File: src/rtl/it_ctrl_if.sv
// Pre-decoder <-> IT controller bundle: instruction/flush/restore requests in,
// ITSTATE and derived condition/block status out.
interface it_ctrl_if;
  logic       inst_valid;
  logic       stall;
  logic       it_flag;
  logic [7:0] it_status;
  logic       flush;
  logic       restore_en;
  logic [7:0] restore_val;

  logic [7:0] itstate;
  logic [3:0] it_cond;
  logic       in_it_blk;
  logic       last_in_it;
  logic [2:0] it_remain;
  logic       it_err;

  modport master (
    output inst_valid, stall, it_flag, it_status, flush, restore_en, restore_val,
    input  itstate, it_cond, in_it_blk, last_in_it, it_remain, it_err
  );

  modport slave (
    input  inst_valid, stall, it_flag, it_status, flush, restore_en, restore_val,
    output itstate, it_cond, in_it_blk, last_in_it, it_remain, it_err
  );
endinterface

File: src/rtl/it_ctrl.sv
// Thumb-2 ITSTATE owner: loads on IT, advances per accepted instruction, one-cycle update latency.
// stall freezes all loads/advances; restore_en beats flush, which beats everything else.
module it_ctrl #(
  parameter logic [3:0] AL_COND         = 4'hE,
  parameter bit         CHECK_FIRSTCOND = 1'b1
) (
  input  logic      clk,
  input  logic      rst_n,
  it_ctrl_if.slave  bus
);

  logic [7:0] itstate_q;
  logic [7:0] itstate_d;
  logic       err_q;
  logic       err_d;
  logic       in_blk;
  logic [2:0] remain;

  // IDLE/IN_BLK is implied by the mask nibble; no separate state register.
  assign in_blk = |itstate_q[3:0];

  always_comb begin
    itstate_d = itstate_q;
    err_d     = 1'b0;
    if (bus.restore_en) begin
      itstate_d = bus.restore_val;
    end else if (bus.flush) begin
      itstate_d = 8'h00;
    end else if (bus.stall) begin
      itstate_d = itstate_q;
    end else if (bus.inst_valid) begin
      if (bus.it_flag) begin
        if (in_blk) begin
          itstate_d = 8'h00;
          err_d     = 1'b1;
        end else if (bus.it_status[3:0] == 4'h0) begin
          // mask 0 encodes a hint instruction, not an IT
          itstate_d = itstate_q;
        end else if (CHECK_FIRSTCOND && (bus.it_status[7:4] == 4'hF)) begin
          err_d = 1'b1;
        end else begin
          itstate_d = bus.it_status;
        end
      end else if (in_blk) begin
        if (itstate_q[2:0] == 3'b000) begin
          itstate_d = 8'h00;
        end else begin
          itstate_d[4:0] = {itstate_q[3:0], 1'b0};
        end
      end
    end
  end

  always_ff @(posedge clk or negedge rst_n) begin
    if (!rst_n) begin
      itstate_q <= 8'h00;
      err_q     <= 1'b0;
    end else begin
      itstate_q <= itstate_d;
      err_q     <= err_d;
    end
  end

  // Lowest set mask bit marks the terminating 1; its position gives the count left.
  always_comb begin
    remain = 3'd0;
    if (itstate_q[0])      remain = 3'd4;
    else if (itstate_q[1]) remain = 3'd3;
    else if (itstate_q[2]) remain = 3'd2;
    else if (itstate_q[3]) remain = 3'd1;
  end

  assign bus.itstate    = itstate_q;
  assign bus.in_it_blk  = in_blk;
  assign bus.it_cond    = in_blk ? itstate_q[7:4] : AL_COND;
  assign bus.last_in_it = in_blk && (itstate_q[2:0] == 3'b000);
  assign bus.it_remain  = remain;
  assign bus.it_err     = err_q;

endmodule
File: src/flat_wrapper.sv
// flat-port wrapper written by rule: the top's interface ports become plain ports
module it_ctrl_flat 
#(
  parameter logic [3:0] AL_COND         = 4'hE,
  parameter bit         CHECK_FIRSTCOND = 1'b1
)
  (clk, rst_n, bus_inst_valid, bus_stall, bus_it_flag, bus_it_status, bus_flush, bus_restore_en, bus_restore_val, bus_itstate, bus_it_cond, bus_in_it_blk, bus_last_in_it, bus_it_remain, bus_it_err);
  it_ctrl_if bus_i ();
  input  logic clk;
  input  logic rst_n;
  input wire logic [$bits(bus_i.inst_valid)-1:0] bus_inst_valid;
  input wire logic [$bits(bus_i.stall)-1:0] bus_stall;
  input wire logic [$bits(bus_i.it_flag)-1:0] bus_it_flag;
  input wire logic [$bits(bus_i.it_status)-1:0] bus_it_status;
  input wire logic [$bits(bus_i.flush)-1:0] bus_flush;
  input wire logic [$bits(bus_i.restore_en)-1:0] bus_restore_en;
  input wire logic [$bits(bus_i.restore_val)-1:0] bus_restore_val;
  output wire logic [$bits(bus_i.itstate)-1:0] bus_itstate;
  output wire logic [$bits(bus_i.it_cond)-1:0] bus_it_cond;
  output wire logic [$bits(bus_i.in_it_blk)-1:0] bus_in_it_blk;
  output wire logic [$bits(bus_i.last_in_it)-1:0] bus_last_in_it;
  output wire logic [$bits(bus_i.it_remain)-1:0] bus_it_remain;
  output wire logic [$bits(bus_i.it_err)-1:0] bus_it_err;
  assign bus_i.inst_valid = bus_inst_valid;
  assign bus_i.stall = bus_stall;
  assign bus_i.it_flag = bus_it_flag;
  assign bus_i.it_status = bus_it_status;
  assign bus_i.flush = bus_flush;
  assign bus_i.restore_en = bus_restore_en;
  assign bus_i.restore_val = bus_restore_val;
  assign bus_itstate = bus_i.itstate;
  assign bus_it_cond = bus_i.it_cond;
  assign bus_in_it_blk = bus_i.in_it_blk;
  assign bus_last_in_it = bus_i.last_in_it;
  assign bus_it_remain = bus_i.it_remain;
  assign bus_it_err = bus_i.it_err;
  it_ctrl #(.AL_COND(AL_COND), .CHECK_FIRSTCOND(CHECK_FIRSTCOND)) u_core (.clk(clk), .rst_n(rst_n), .bus(bus_i));
endmodule
File: config.mk
export PLATFORM = asap7
export DESIGN_NAME = it_ctrl_flat
export DESIGN_NICKNAME = d
export VERILOG_FILES = /design/src/rtl/it_ctrl_if.sv /design/src/rtl/it_ctrl.sv /design/src/flat_wrapper.sv
export SDC_FILE = /design/constraint.sdc
export NUM_CORES = 1
export LEC_CHECK = 0
export ABC_AREA = 1
export BUFFER_PORTS_ARGS = -buffer_cell BUFx3_ASAP7_75t_R
export CORE_UTILIZATION = 49
export CORNER = TC
export DETAILED_ROUTE_END_ITERATION = 7
export GPL_ROUTABILITY_DRIVEN = 0
export PLACE_DENSITY = 0.81
export SETUP_SLACK_MARGIN = 20.0
export SYNTH_ARGS = -nofsm -noshare
export SYNTH_HDL_FRONTEND = slang
export SYNTH_SLANG_ARGS = --single-unit
File: constraint.sdc
# times in ps, capacitances in fF
create_clock -name clk -period 270 [get_ports clk]
set_clock_uncertainty 5 [all_clocks]
set_input_delay 13.5 -clock clk [delete_from_list [all_inputs] [get_ports clk]]
set_output_delay 13.5 -clock clk [all_outputs]
set_load 2 [all_outputs]
==> flow_metrics.tcl, run 1 <==
set metrics [dict create \
    path_depth 8 \
    syn-instance-count 108 \
    cp.required_ps 286 \
    ys_types 22 \
    synth_compound_area_share_pct 27.60 \
    end_kind "register" \
    worstHoldPathType "input pin to register" \
    cts_tree "built" \
    yosysWarnings 1 \
    pre_cts_ws_ps 18.20 \
    wirelength_microns 303 \
    stdcell_count 208 \
    initial_core_util_pct 51.73 \
    io_buffers 40 \
    async_reset_ff_share_pct 100.0 \
    place_inst 191 \
    die_width_microns 7.076 \
    synthAdderAreaFrac_pct 0 \
    p_total_uw 150.2 \
    r2r_slack_ps 30 \
    reg2reg_depth 8 \
    grt_pass1_vias 1088 \
    avgSynthCellArea_sq_um 0.1169 \
    finalHoldViolCount 0 \
    yosys.area_share.xor_xnor_pct 0 \
    antenna_left 0 \
    die_y_microns 7.076 \
    drive_gt1_share_pct 45.35 \
    min_from "bus_restore_val[4]" \
    setup_tns_ps 0 \
    io_pins 41 \
    p_leak_nw 15.38 \
    syn2layout_area_growth_pct 50.35 \
    overflow 0 \
    synth_simple_gate_area_share_pct 34.64 \
    die-area_sq_um 50.07 \
    netlist_top_cells_count "AOI21x1, INVx1, NAND2x1" \
    worstMarginPinSlew_ps 52.55 \
    synth_top_area_share_pct 27.02 \
    slowest_delay_ps 74 \
    fillers 135 \
    grt_max_degree 14 \
    r2r-start "u_core.bus.itstate[1]" \
    start_kind "register" \
    clock_path_buffers 2 \
    synth.area.top_cells "DFFASRHQNx1, AOI21x1, NAND2x1" \
    synth_top_flop_cell "DFFASRHQNx1" \
    clock_latency_ps 40 \
    rr_endpoint "u_core.bus.itstate[7]" \
    track_usage_pct 7.445 \
    crit_chain "NAND2x2, NOR2x2, BUFx12f, NAND2x1, AOI21x1, NOR2x1, AOI21x1, NOR2x1" \
    status "complete, no violations" \
    synth.largest_area_cell "DFFASRHQNx1" \
    initialDrtViolationCount 12 \
    crit_type "register to register" \
    post_drt_wl_per_cell_microns 1.457 \
    core-area_sq_um 24.41 \
    finalNetCount 196 \
    via_count 1185 \
    finalWorstSetupSlack_ps 29.50 \
    cts_root_buffer "BUFx2" \
    synth_comb_area_leader "simple AND/OR/NAND/NOR gates" \
    max_cap_viol_count 0 \
    worst_hold_path.num_cells 4 \
    ys_seq_elements 9 \
    holdPathEnd "u_core.bus.itstate[4]" \
    fmax_mhz 4158 \
    multi_input_area_sq_um 8.034 \
    cts_buffers 3 \
    fin_area_sq_um 18.98 \
    slew_violations 0 \
    ys_seq_area_share_pct 27.02 \
    rows 18 \
    crit_path_start "u_core.bus.itstate[1]" \
    period_share_pct 89.07 \
    cts.clk_slew.worst_paths_ps 19 \
    path_buf_inv 1 \
    firstDrtPassIters 2 \
    power.density_nw_per_um2 7913 \
    drc 0 \
    max-slew-margin-rel_pct 83.58 \
    grt_pass1_wl_microns 480 \
    place_hpwl_microns 250.6 \
    period_needed_ps 240.5 \
    cts.sinks 9 \
    htreeDepth 1 \
    path_max_fanout 5 \
    rsz0062_at_grt "false" \
    cp_top_family "simple AND/OR/NAND/NOR gates" \
    setup_viol 0 \
    arrival_ps 257 \
    n_antenna_cell 0 \
    ir_worst_vdd_v 0.003621 \
    cp_slowest_cell "DFFASRHQNx1" \
    register_area_sq_um 3.412 \
    dpl-instance-area_sq_um 17.39 \
    syn_area_sq_um 12.63 \
    routed_via_density 5.697 \
]
[state kept, by name (all words and copies together) (netlist names)]
register	flops
u_core.bus.it_err	1
u_core.bus.itstate	8
[per-layer routing]
layer  vias to the layer above  GRT usage (%)  routed length [microns]
M4                          26          2.671                       34
M1                         473              -                        -
M5                           0          3.669                       19
M7                           -              0                        0
M3                          88          15.20                      145
M6                           0              0                        0
M2                         598          14.86                      102
[cells in the final DEF, fill, tap and decap left out]
cell type	synthesis	final
INVx1	13	13
TIEHIx1	1	9
BUFx3	2	50
AND3x1	8	8
NAND3x1	2	2
BUFx2	1	8
BUFx12f	0	1
INVx2	1	1
BUFx4	0	1
OR2x2	1	1
INVx8	1	1
AO32x1	3	3
NAND2x2	1	2
AND4x2	1	1
AOI21x1	13	14
AO21x1	8	8
OAI21x1	7	7
NOR2x1	9	9
NOR2x2	2	2
OA21x2	1	1
AND2x2	9	9
DFFASRHQNx1	9	9
NAND2x1	13	12
[power breakdown]
part | switching, mW | leakage, nW | internal (mW)
sequential | 0.00324 | 1.47 | 0.0335
clock | 0.0144 | 0.273 | 0.0150
combinational | 0.0426 | 13.6 | 0.0415
[worst register-to-register path: stages (launching register included)]
cell         delay [ps]
DFFASRHQNx1          74
NAND2x2              23
NOR2x2               20
BUFx12f              24
NAND2x1              16
AOI21x1              11
NOR2x1               22
AOI21x1              14
NOR2x1               12
[repair_timing]
action,CTS,global route
hold endpoints to repair,10,0
pin swaps,0,3
endpoints found under the setup margin,3,3
hold buffers,4,0
setup buffers,2,5
resized for setup,0,2
cloned,0,2
[how the worst max path moves through the flow]
stage                            end  slack, ps
2_1_floorplan      u_core.bus.it_err         32
3_3_place_gp   u_core.bus.itstate[6]         24
3_5_place_dp   u_core.bus.itstate[7]         18
4_1_cts        u_core.bus.itstate[7]         24
5_1_grt        u_core.bus.itstate[7]         21
6_report       u_core.bus.itstate[7]         30
[kinds of logic after synthesis]
logic type / count (synthesis)
buffers and inverters: 20
other: 1
and+or+nand+nor: 46
DFF: 9
AOI/OAI and AO/OA: 32
[per-stage QoR]
step / hold WS [ps] / util, %
after global placement: 5.566 / 71.27
after CTS: 3.152 / 74.37
final: 1.935 / 77.78
after detailed placement: 5.903 / 71.27
after floorplan: -12.66 / -
after global routing: 2.063 / 77.78
[cell type report]
class / count / share of cell area [%]
multi-input cells: 79 / 42.32
tie cells: 9 / 2.074
well taps: 36 / 5.530
repair buffers: 56 / 26.50
flip-flops and latches: 9 / 17.97
inverters: 15 / 4.071
clock buffers: 4 / 1.536
Power figures use the tool's default switching activity.
==> inputs of run 2 (changes only) <==
--- a/config.mk
+++ b/config.mk
@@ -13,6 +13,7 @@
 export GPL_ROUTABILITY_DRIVEN = 0
 export PLACE_DENSITY = 0.81
 export SETUP_SLACK_MARGIN = 20.0
+export SLEW_MARGIN = 20
 export SYNTH_ARGS = -nofsm -noshare
 export SYNTH_HDL_FRONTEND = slang
 export SYNTH_SLANG_ARGS = --single-unit
==> constraint.sdc (replaced) <==
# times in ps, capacitances in fF
create_clock -name clk -period 270 [get_ports clk]
set_clock_uncertainty 5 [all_clocks]
set_input_delay 27 -clock clk [delete_from_list [all_inputs] [get_ports clk]]
set_output_delay 27 -clock clk [all_outputs]
set_load 2 [all_outputs]
==> run 2 against run 1 <==
Against the previous run: cell count is 1.9% lower; critical path type is now register to primary output; die area stayed put; clock power hardly changed; flip-flop and latch count stayed put; combinational power is 2.9% higher; register-to-register slack better by 3 ps.
==> flow_metrics.tcl, run 2 (synthesis gave the netlist of run 1 again) <==
set metrics [dict create \
    rsz0062_at_grt "true" \
    antenna_left 0 \
    cts_tree "built" \
    initialDrtViolationCount 12 \
    fmax_mhz 4056 \
    period_share_pct 91.30 \
    register_area_sq_um 3.412 \
    setup_viol 0 \
    arrival_ps 215 \
    worstHoldPathType "input pin to asynchronous set/reset pin" \
    power_frac_clock_pct 19.0 \
    place_hpwl_microns 251.8 \
    setup_tns_ps 0 \
    die-area_sq_um 50.07 \
    rr_endpoint "u_core.bus.itstate[7]" \
    power_switching_uw 61.02 \
    core-area_sq_um 24.41 \
    p_int_uw 91.88 \
    multi_input_area_sq_um 8.034 \
    wirelength_microns 295 \
    r2r-start "u_core.bus.itstate[0]" \
    fillers 153 \
    finalHoldViolCount 0 \
    cts_buffers 3 \
    power.density_nw_per_um2 8055 \
    clock_path_buffers 2 \
    p_sw_share_pct 39.91 \
    period_needed_ps 246.5 \
    cts.clk_slew.worst_paths_ps 18 \
    htreeDepth 1 \
    start_kind "register" \
    grt_busiest_layer "M2" \
    firstDrtPassIters 6 \
    reg2reg_depth 6 \
    worstMarginPinSlew_ps 45.89 \
    max_cap_viol_count 0 \
    drc 0 \
    n_antenna_cell 0 \
    cp.required_ps 238 \
    track_usage_pct 7.973 \
    grt_pass1_vias 1112 \
    status "complete, no violations" \
    io_pins 41 \
    power_frac_seq_pct 24.4 \
    grtUsagem2_pct 17.10 \
    grt_max_degree 16 \
    rows 18 \
    use_m3_pct 15.20 \
    postLayoutCoreUtil_pct 77.78 \
    power_frac_comb_pct 56.6 \
    m4_usage_pct 2.838 \
    syn2layout_area_growth_pct 50.35 \
    routed_via_density 5.603 \
    path_max_fanout 7 \
    die_width_microns 7.076 \
    overflow 0 \
    layout_commonest_cell "BUFx3" \
    max-slew-margin-rel_pct 85.66 \
    end_kind "primary output" \
    cts.sinks 9 \
    post_drt_wl_per_cell_microns 1.446 \
    clock_latency_ps 39 \
    via_count 1143 \
    crit_type "register to primary output" \
    initial_core_util_pct 51.73 \
    largest_reg_flops 8 \
    r2r_slack_ps 32 \
    slew_violations 0 \
    drive_gt1_share_pct 46.43 \
    cts_root_buffer "BUFx2" \
    ir_worst_vdd_v 0.004013 \
    final_cell_mix "BUFx3, AOI21x1, INVx1" \
    finalNetCount 192 \
    die_y_microns 7.076 \
    grt_pass1_wl_microns 509 \
    io_buffers 40 \
    p_leak_nw 15.58 \
]
-- run 2: cell count changes in the layout (fill, tap and decap cells not counted), moves of 2 or more --
cell     change
BUFx3        -4
BUFx6f       +4
BUFx2        -2
NAND2x1      -2
NAND2x2      +2
-- run 2: stage by stage --
stage / worst slack [ps] / hold WS [ps] / power, mW / instances / cell area, sq um
after detailed placement: 20.09 / 19.44 / 0.1128 / 191 / 17.39
after global routing: 14.47 / 6.959 / 0.1593 / 204 / 18.98
after CTS: 20.53 / 7.662 / 0.1474 / 202 / 18.39
final: 23.48 / 7.624 / 0.1529 / 204 / 18.98
after global placement: 24.65 / 19.06 / 0.1118 / 191 / 17.39
after floorplan: 32.28 / 0.8373 / 0.08500 / 116 / 12.98
-- run 2: metal layers --
| metal | share of wire, % | wire length, microns |
|---|---|---|
| M7 | 0 | 0 |
| M6 | 0 | 0 |
| M5 | 6.8 | 20 |
| M4 | 13 | 39 |
| M3 | 48 | 143 |
| M2 | 31 | 91 |
-- run 2: power by group through the flow --
stage          Clock (mW)  Combinational [mW]  Sequential, mW
2_1_floorplan           0              0.0469          0.0381
3_3_place_gp            0              0.0740          0.0378
3_5_place_dp            0              0.0749          0.0379
4_1_cts            0.0293              0.0813          0.0367
5_1_grt            0.0314              0.0904          0.0375
6_report           0.0291              0.0865          0.0373
-- run 2: worst max-delay path, cell delays in order (launching register included) --
cell,delay (ps)
DFFASRHQNx1,75
NAND2x2,21
NOR2x2,17
BUFx12f,24
INVx8,10
NAND2x2,9
BUFx6f,18
-- run 2: area by class of cell --
cell class / count / share of cell area [%]
timing repair buffer: 53 / 26.42
tap: 36 / 5.530
clock buffer: 4 / 1.536
sequential: 9 / 17.97
tie: 9 / 2.074
multi-input combinational: 78 / 42.32
inverter: 15 / 4.147
-- run 2: timing repair --
action | 4_1_cts | 5_1_grt
hold buffers | 2 | 0
gates resized for setup | 1 | 7
endpoints found under the setup margin | 6 | 5
hold endpoints to repair | 9 | 0
pin swaps | 2 | 2
setup buffers | 5 | 2
-- run 2: worst max path at each step --
stage / depth (start not counted) / from / to / slack [ps]
after CTS: 6 / u_core.bus.itstate[1] / bus_it_cond[2] / 21
after global placement: 8 / u_core.bus.itstate[2] / u_core.bus.itstate[6] / 25
after detailed placement: 8 / u_core.bus.itstate[2] / u_core.bus.itstate[7] / 20
after floorplan: 6 / u_core.bus.itstate[0] / u_core.bus.it_err / 32
after global routing: 6 / u_core.bus.itstate[1] / bus_it_cond[2] / 14
final: 6 / u_core.bus.itstate[1] / bus_it_cond[2] / 23
==> inputs of run 3 (changes only) <==
--- a/config.mk
+++ b/config.mk
@@ -7,11 +7,12 @@
 export LEC_CHECK = 0
 export ABC_AREA = 1
 export BUFFER_PORTS_ARGS = -buffer_cell BUFx3_ASAP7_75t_R
-export CORE_UTILIZATION = 49
+export CORE_UTILIZATION = 53
 export CORNER = TC
+export CTS_BUF_LIST = BUFx16f_ASAP7_75t_R
 export DETAILED_ROUTE_END_ITERATION = 7
 export GPL_ROUTABILITY_DRIVEN = 0
-export PLACE_DENSITY = 0.81
+export PLACE_DENSITY = 0.86
 export SETUP_SLACK_MARGIN = 20.0
 export SLEW_MARGIN = 20
 export SYNTH_ARGS = -nofsm -noshare
==> constraint.sdc (replaced) <==
# times in ps, capacitances in fF
create_clock -name clk -period 300 [get_ports clk]
set_clock_uncertainty 5 [all_clocks]
set_input_delay 30 -clock clk [delete_from_list [all_inputs] [get_ports clk]]
set_output_delay 30 -clock clk [all_outputs]
set_load 2 [all_outputs]
==> run 3 against run 2 <==
Against the previous run: flip-flop and latch count stayed put; critical path depth rose by 2; combinational power fell by 23%; setup slack improved by 5.2 ps; first-iteration DRC count grew to 3.8 times the previous value; count of clock-buffer cells in the layout is 1 lower; global-route usage is 0.38 points higher; design area fell by 3.8%; critical endpoint is now u_core.bus.itstate[5]; sequential share of layout area rose by 0.70 points; power grew 24%; worst hold slack worse by 5.3 ps; core utilization increased by 5.0 points.
==> flow_metrics.tcl, run 3 (synthesis gave the netlist of run 1 again) <==
set metrics [dict create \
    routed_via_density 6.104 \
    setup_tns_ps 0 \
    fmax_mhz 3686 \
    largest_reg_flops 8 \
    grtUsagem2_pct 18.29 \
    m4_usage_pct 2.916 \
    antenna_left 0 \
    p_leak_nw 14.75 \
    firstDrtPassIters 2 \
    power.density_nw_per_um2 10390 \
    initial_core_util_pct 57.23 \
    cts.clk_slew.worst_paths_ps 8 \
    power_switching_uw 59.17 \
    place_hpwl_microns 246.9 \
    htreeDepth 1 \
    drive_gt1_share_pct 40.25 \
    initialDrtViolationCount 45 \
    wirelength_microns 308 \
    slowest_delay_ps 69 \
    max-slew-margin-rel_pct 64.44 \
    post_drt_wl_per_cell_microns 1.596 \
    crit_chain "NAND2x1, NOR2x2, BUFx3, NAND2x1, AOI21x1, NOR2x1, AOI21x1, NOR2x1" \
    cts_tree "built" \
    die-area_sq_um 47.33 \
    worstMarginPinSlew_ps 113.8 \
    period_share_pct 90.43 \
    place_inst 188 \
    path_buf_inv 1 \
    io_pins 41 \
    grt_pass1_vias 1126 \
    cts_root_buffer "BUFx16f" \
    rsz0062_at_grt "false" \
    grt_pass1_wl_microns 518 \
    cts_hold_buf 1 \
    arrival_ps 281 \
    syn2layout_area_growth_pct 44.69 \
    p_sw_share_pct 31.19 \
    clock_path_buffers 2 \
    path_max_fanout 13 \
    ir_worst_vdd_v 0.006223 \
    status "complete, no violations" \
    finalNetCount 183 \
    cts.repair.resized 0 \
    die_width_microns 6.880 \
    layout_commonest_cell "BUFx3" \
    cp.required_ps 310 \
    track_usage_pct 8.350 \
    setup_viol 0 \
    power_frac_seq_pct 17.8 \
    overflow 0 \
    cp_top_family "simple AND/OR/NAND/NOR gates" \
    via_count 1178 \
    cts_setup_buffers 0 \
    power_frac_comb_pct 35.1 \
    cts.sinks 9 \
    path_depth 8 \
    finalHoldViolCount 0 \
    grt_busiest_layer "M2" \
    start_kind "register" \
    cp_slowest_cell "DFFASRHQNx1" \
    io_buffers 40 \
    worstHoldPathType "input pin to asynchronous set/reset pin" \
    grt_max_degree 16 \
    power_frac_clock_pct 47.0 \
    n_antenna_cell 0 \
    cts_buffers 3 \
    drc 0 \
    period_needed_ps 271.3 \
    final_cell_mix "BUFx3, INVx1, NAND2x1, AOI21x1" \
    core-area_sq_um 22.06 \
    die_y_microns 6.880 \
    slew_violations 0 \
    reg2reg_depth 8 \
    max_cap_viol_count 0 \
    rows 17 \
    use_m3_pct 15.65 \
    clock_latency_ps 35 \
    stdcell_count 193 \
    end_kind "register" \
    p_int_uw 130.5 \
    crit_type "register to register" \
]
-- run 3: cell count changes in the layout (fill, tap and decap cells not counted) --
cell and delta:
BUFx2 -5, BUFx6f -4, BUFx16f +3, BUFx3 -3
NAND2x1 +3, NAND2x2 -3, INVx1 +2, BUFx12f -1
INVx2 -1
-- run 3: worst register-to-register path, stage delays in order, from the launching register on --
cell         delay, ps
DFFASRHQNx1         69
NAND2x1             28
NOR2x2              16
BUFx3               39
NAND2x1             27
AOI21x1             15
NOR2x1              22
AOI21x1             17
NOR2x1              14
-- run 3: routing by layer --
layer,wire length (microns),vias up
M1,-,445
M2,100,595
M3,149,115
M4,40,23
M5,18,0
M6,0,0
M7,0,-
-- run 3: worst paths after layout --
kind	startpoint	to	slack [ps]
setup / recovery	u_core.bus.itstate[2]	u_core.bus.itstate[5]	29
hold / removal	rst_n	u_core.bus.itstate[1]	2
setup reg to reg	u_core.bus.itstate[2]	u_core.bus.itstate[5]	29
hold reg to reg	u_core.bus.itstate[4]	u_core.bus.itstate[4]	76
max in group asynchronous	rst_n	u_core.bus.it_err	275
min in group clk	bus_it_flag	u_core.bus.it_err	23
-- run 3: power by group through the flow --
| stage | Clock, mW | Sequential (mW) | Combinational, mW |
|---|---|---|---|
| 6_report | 0.0892 | 0.0339 | 0.0667 |
| 5_1_grt | 0.0907 | 0.0341 | 0.0696 |
| 4_1_cts | 0.0889 | 0.0339 | 0.0669 |
| 3_5_place_dp | 0 | 0.0341 | 0.0662 |
| 3_3_place_gp | 0 | 0.0340 | 0.0655 |
| 2_1_floorplan | 0 | 0.0343 | 0.0422 |
-- run 3: final cells by class --
cell class / instances / area, sq um
multi-input combinational: 78 / 7.859
fill: 103 / 3.791
clock inverter: 1 / 0.04374
timing repair buffer: 44 / 3.835
inverter: 15 / 0.7727
tie: 9 / 0.3937
sequential: 9 / 3.412
clock buffer: 3 / 0.9623
tap: 34 / 0.9914
-- run 3: per-stage QoR --
stage	util, %	power, mW	area [sq um]	hold WS, ps	setup slack, ps
after floorplan	-	0.07650	12.98	3.837	62.28
after global placement	77.92	0.09950	17.19	22.04	41.02
after detailed placement	77.92	0.1003	17.19	22.58	33.80
after CTS	82.82	0.1897	18.27	2.011	31.73
after global routing	82.82	0.1945	18.27	2.850	20.74
final	82.82	0.1897	18.27	2.353	28.72
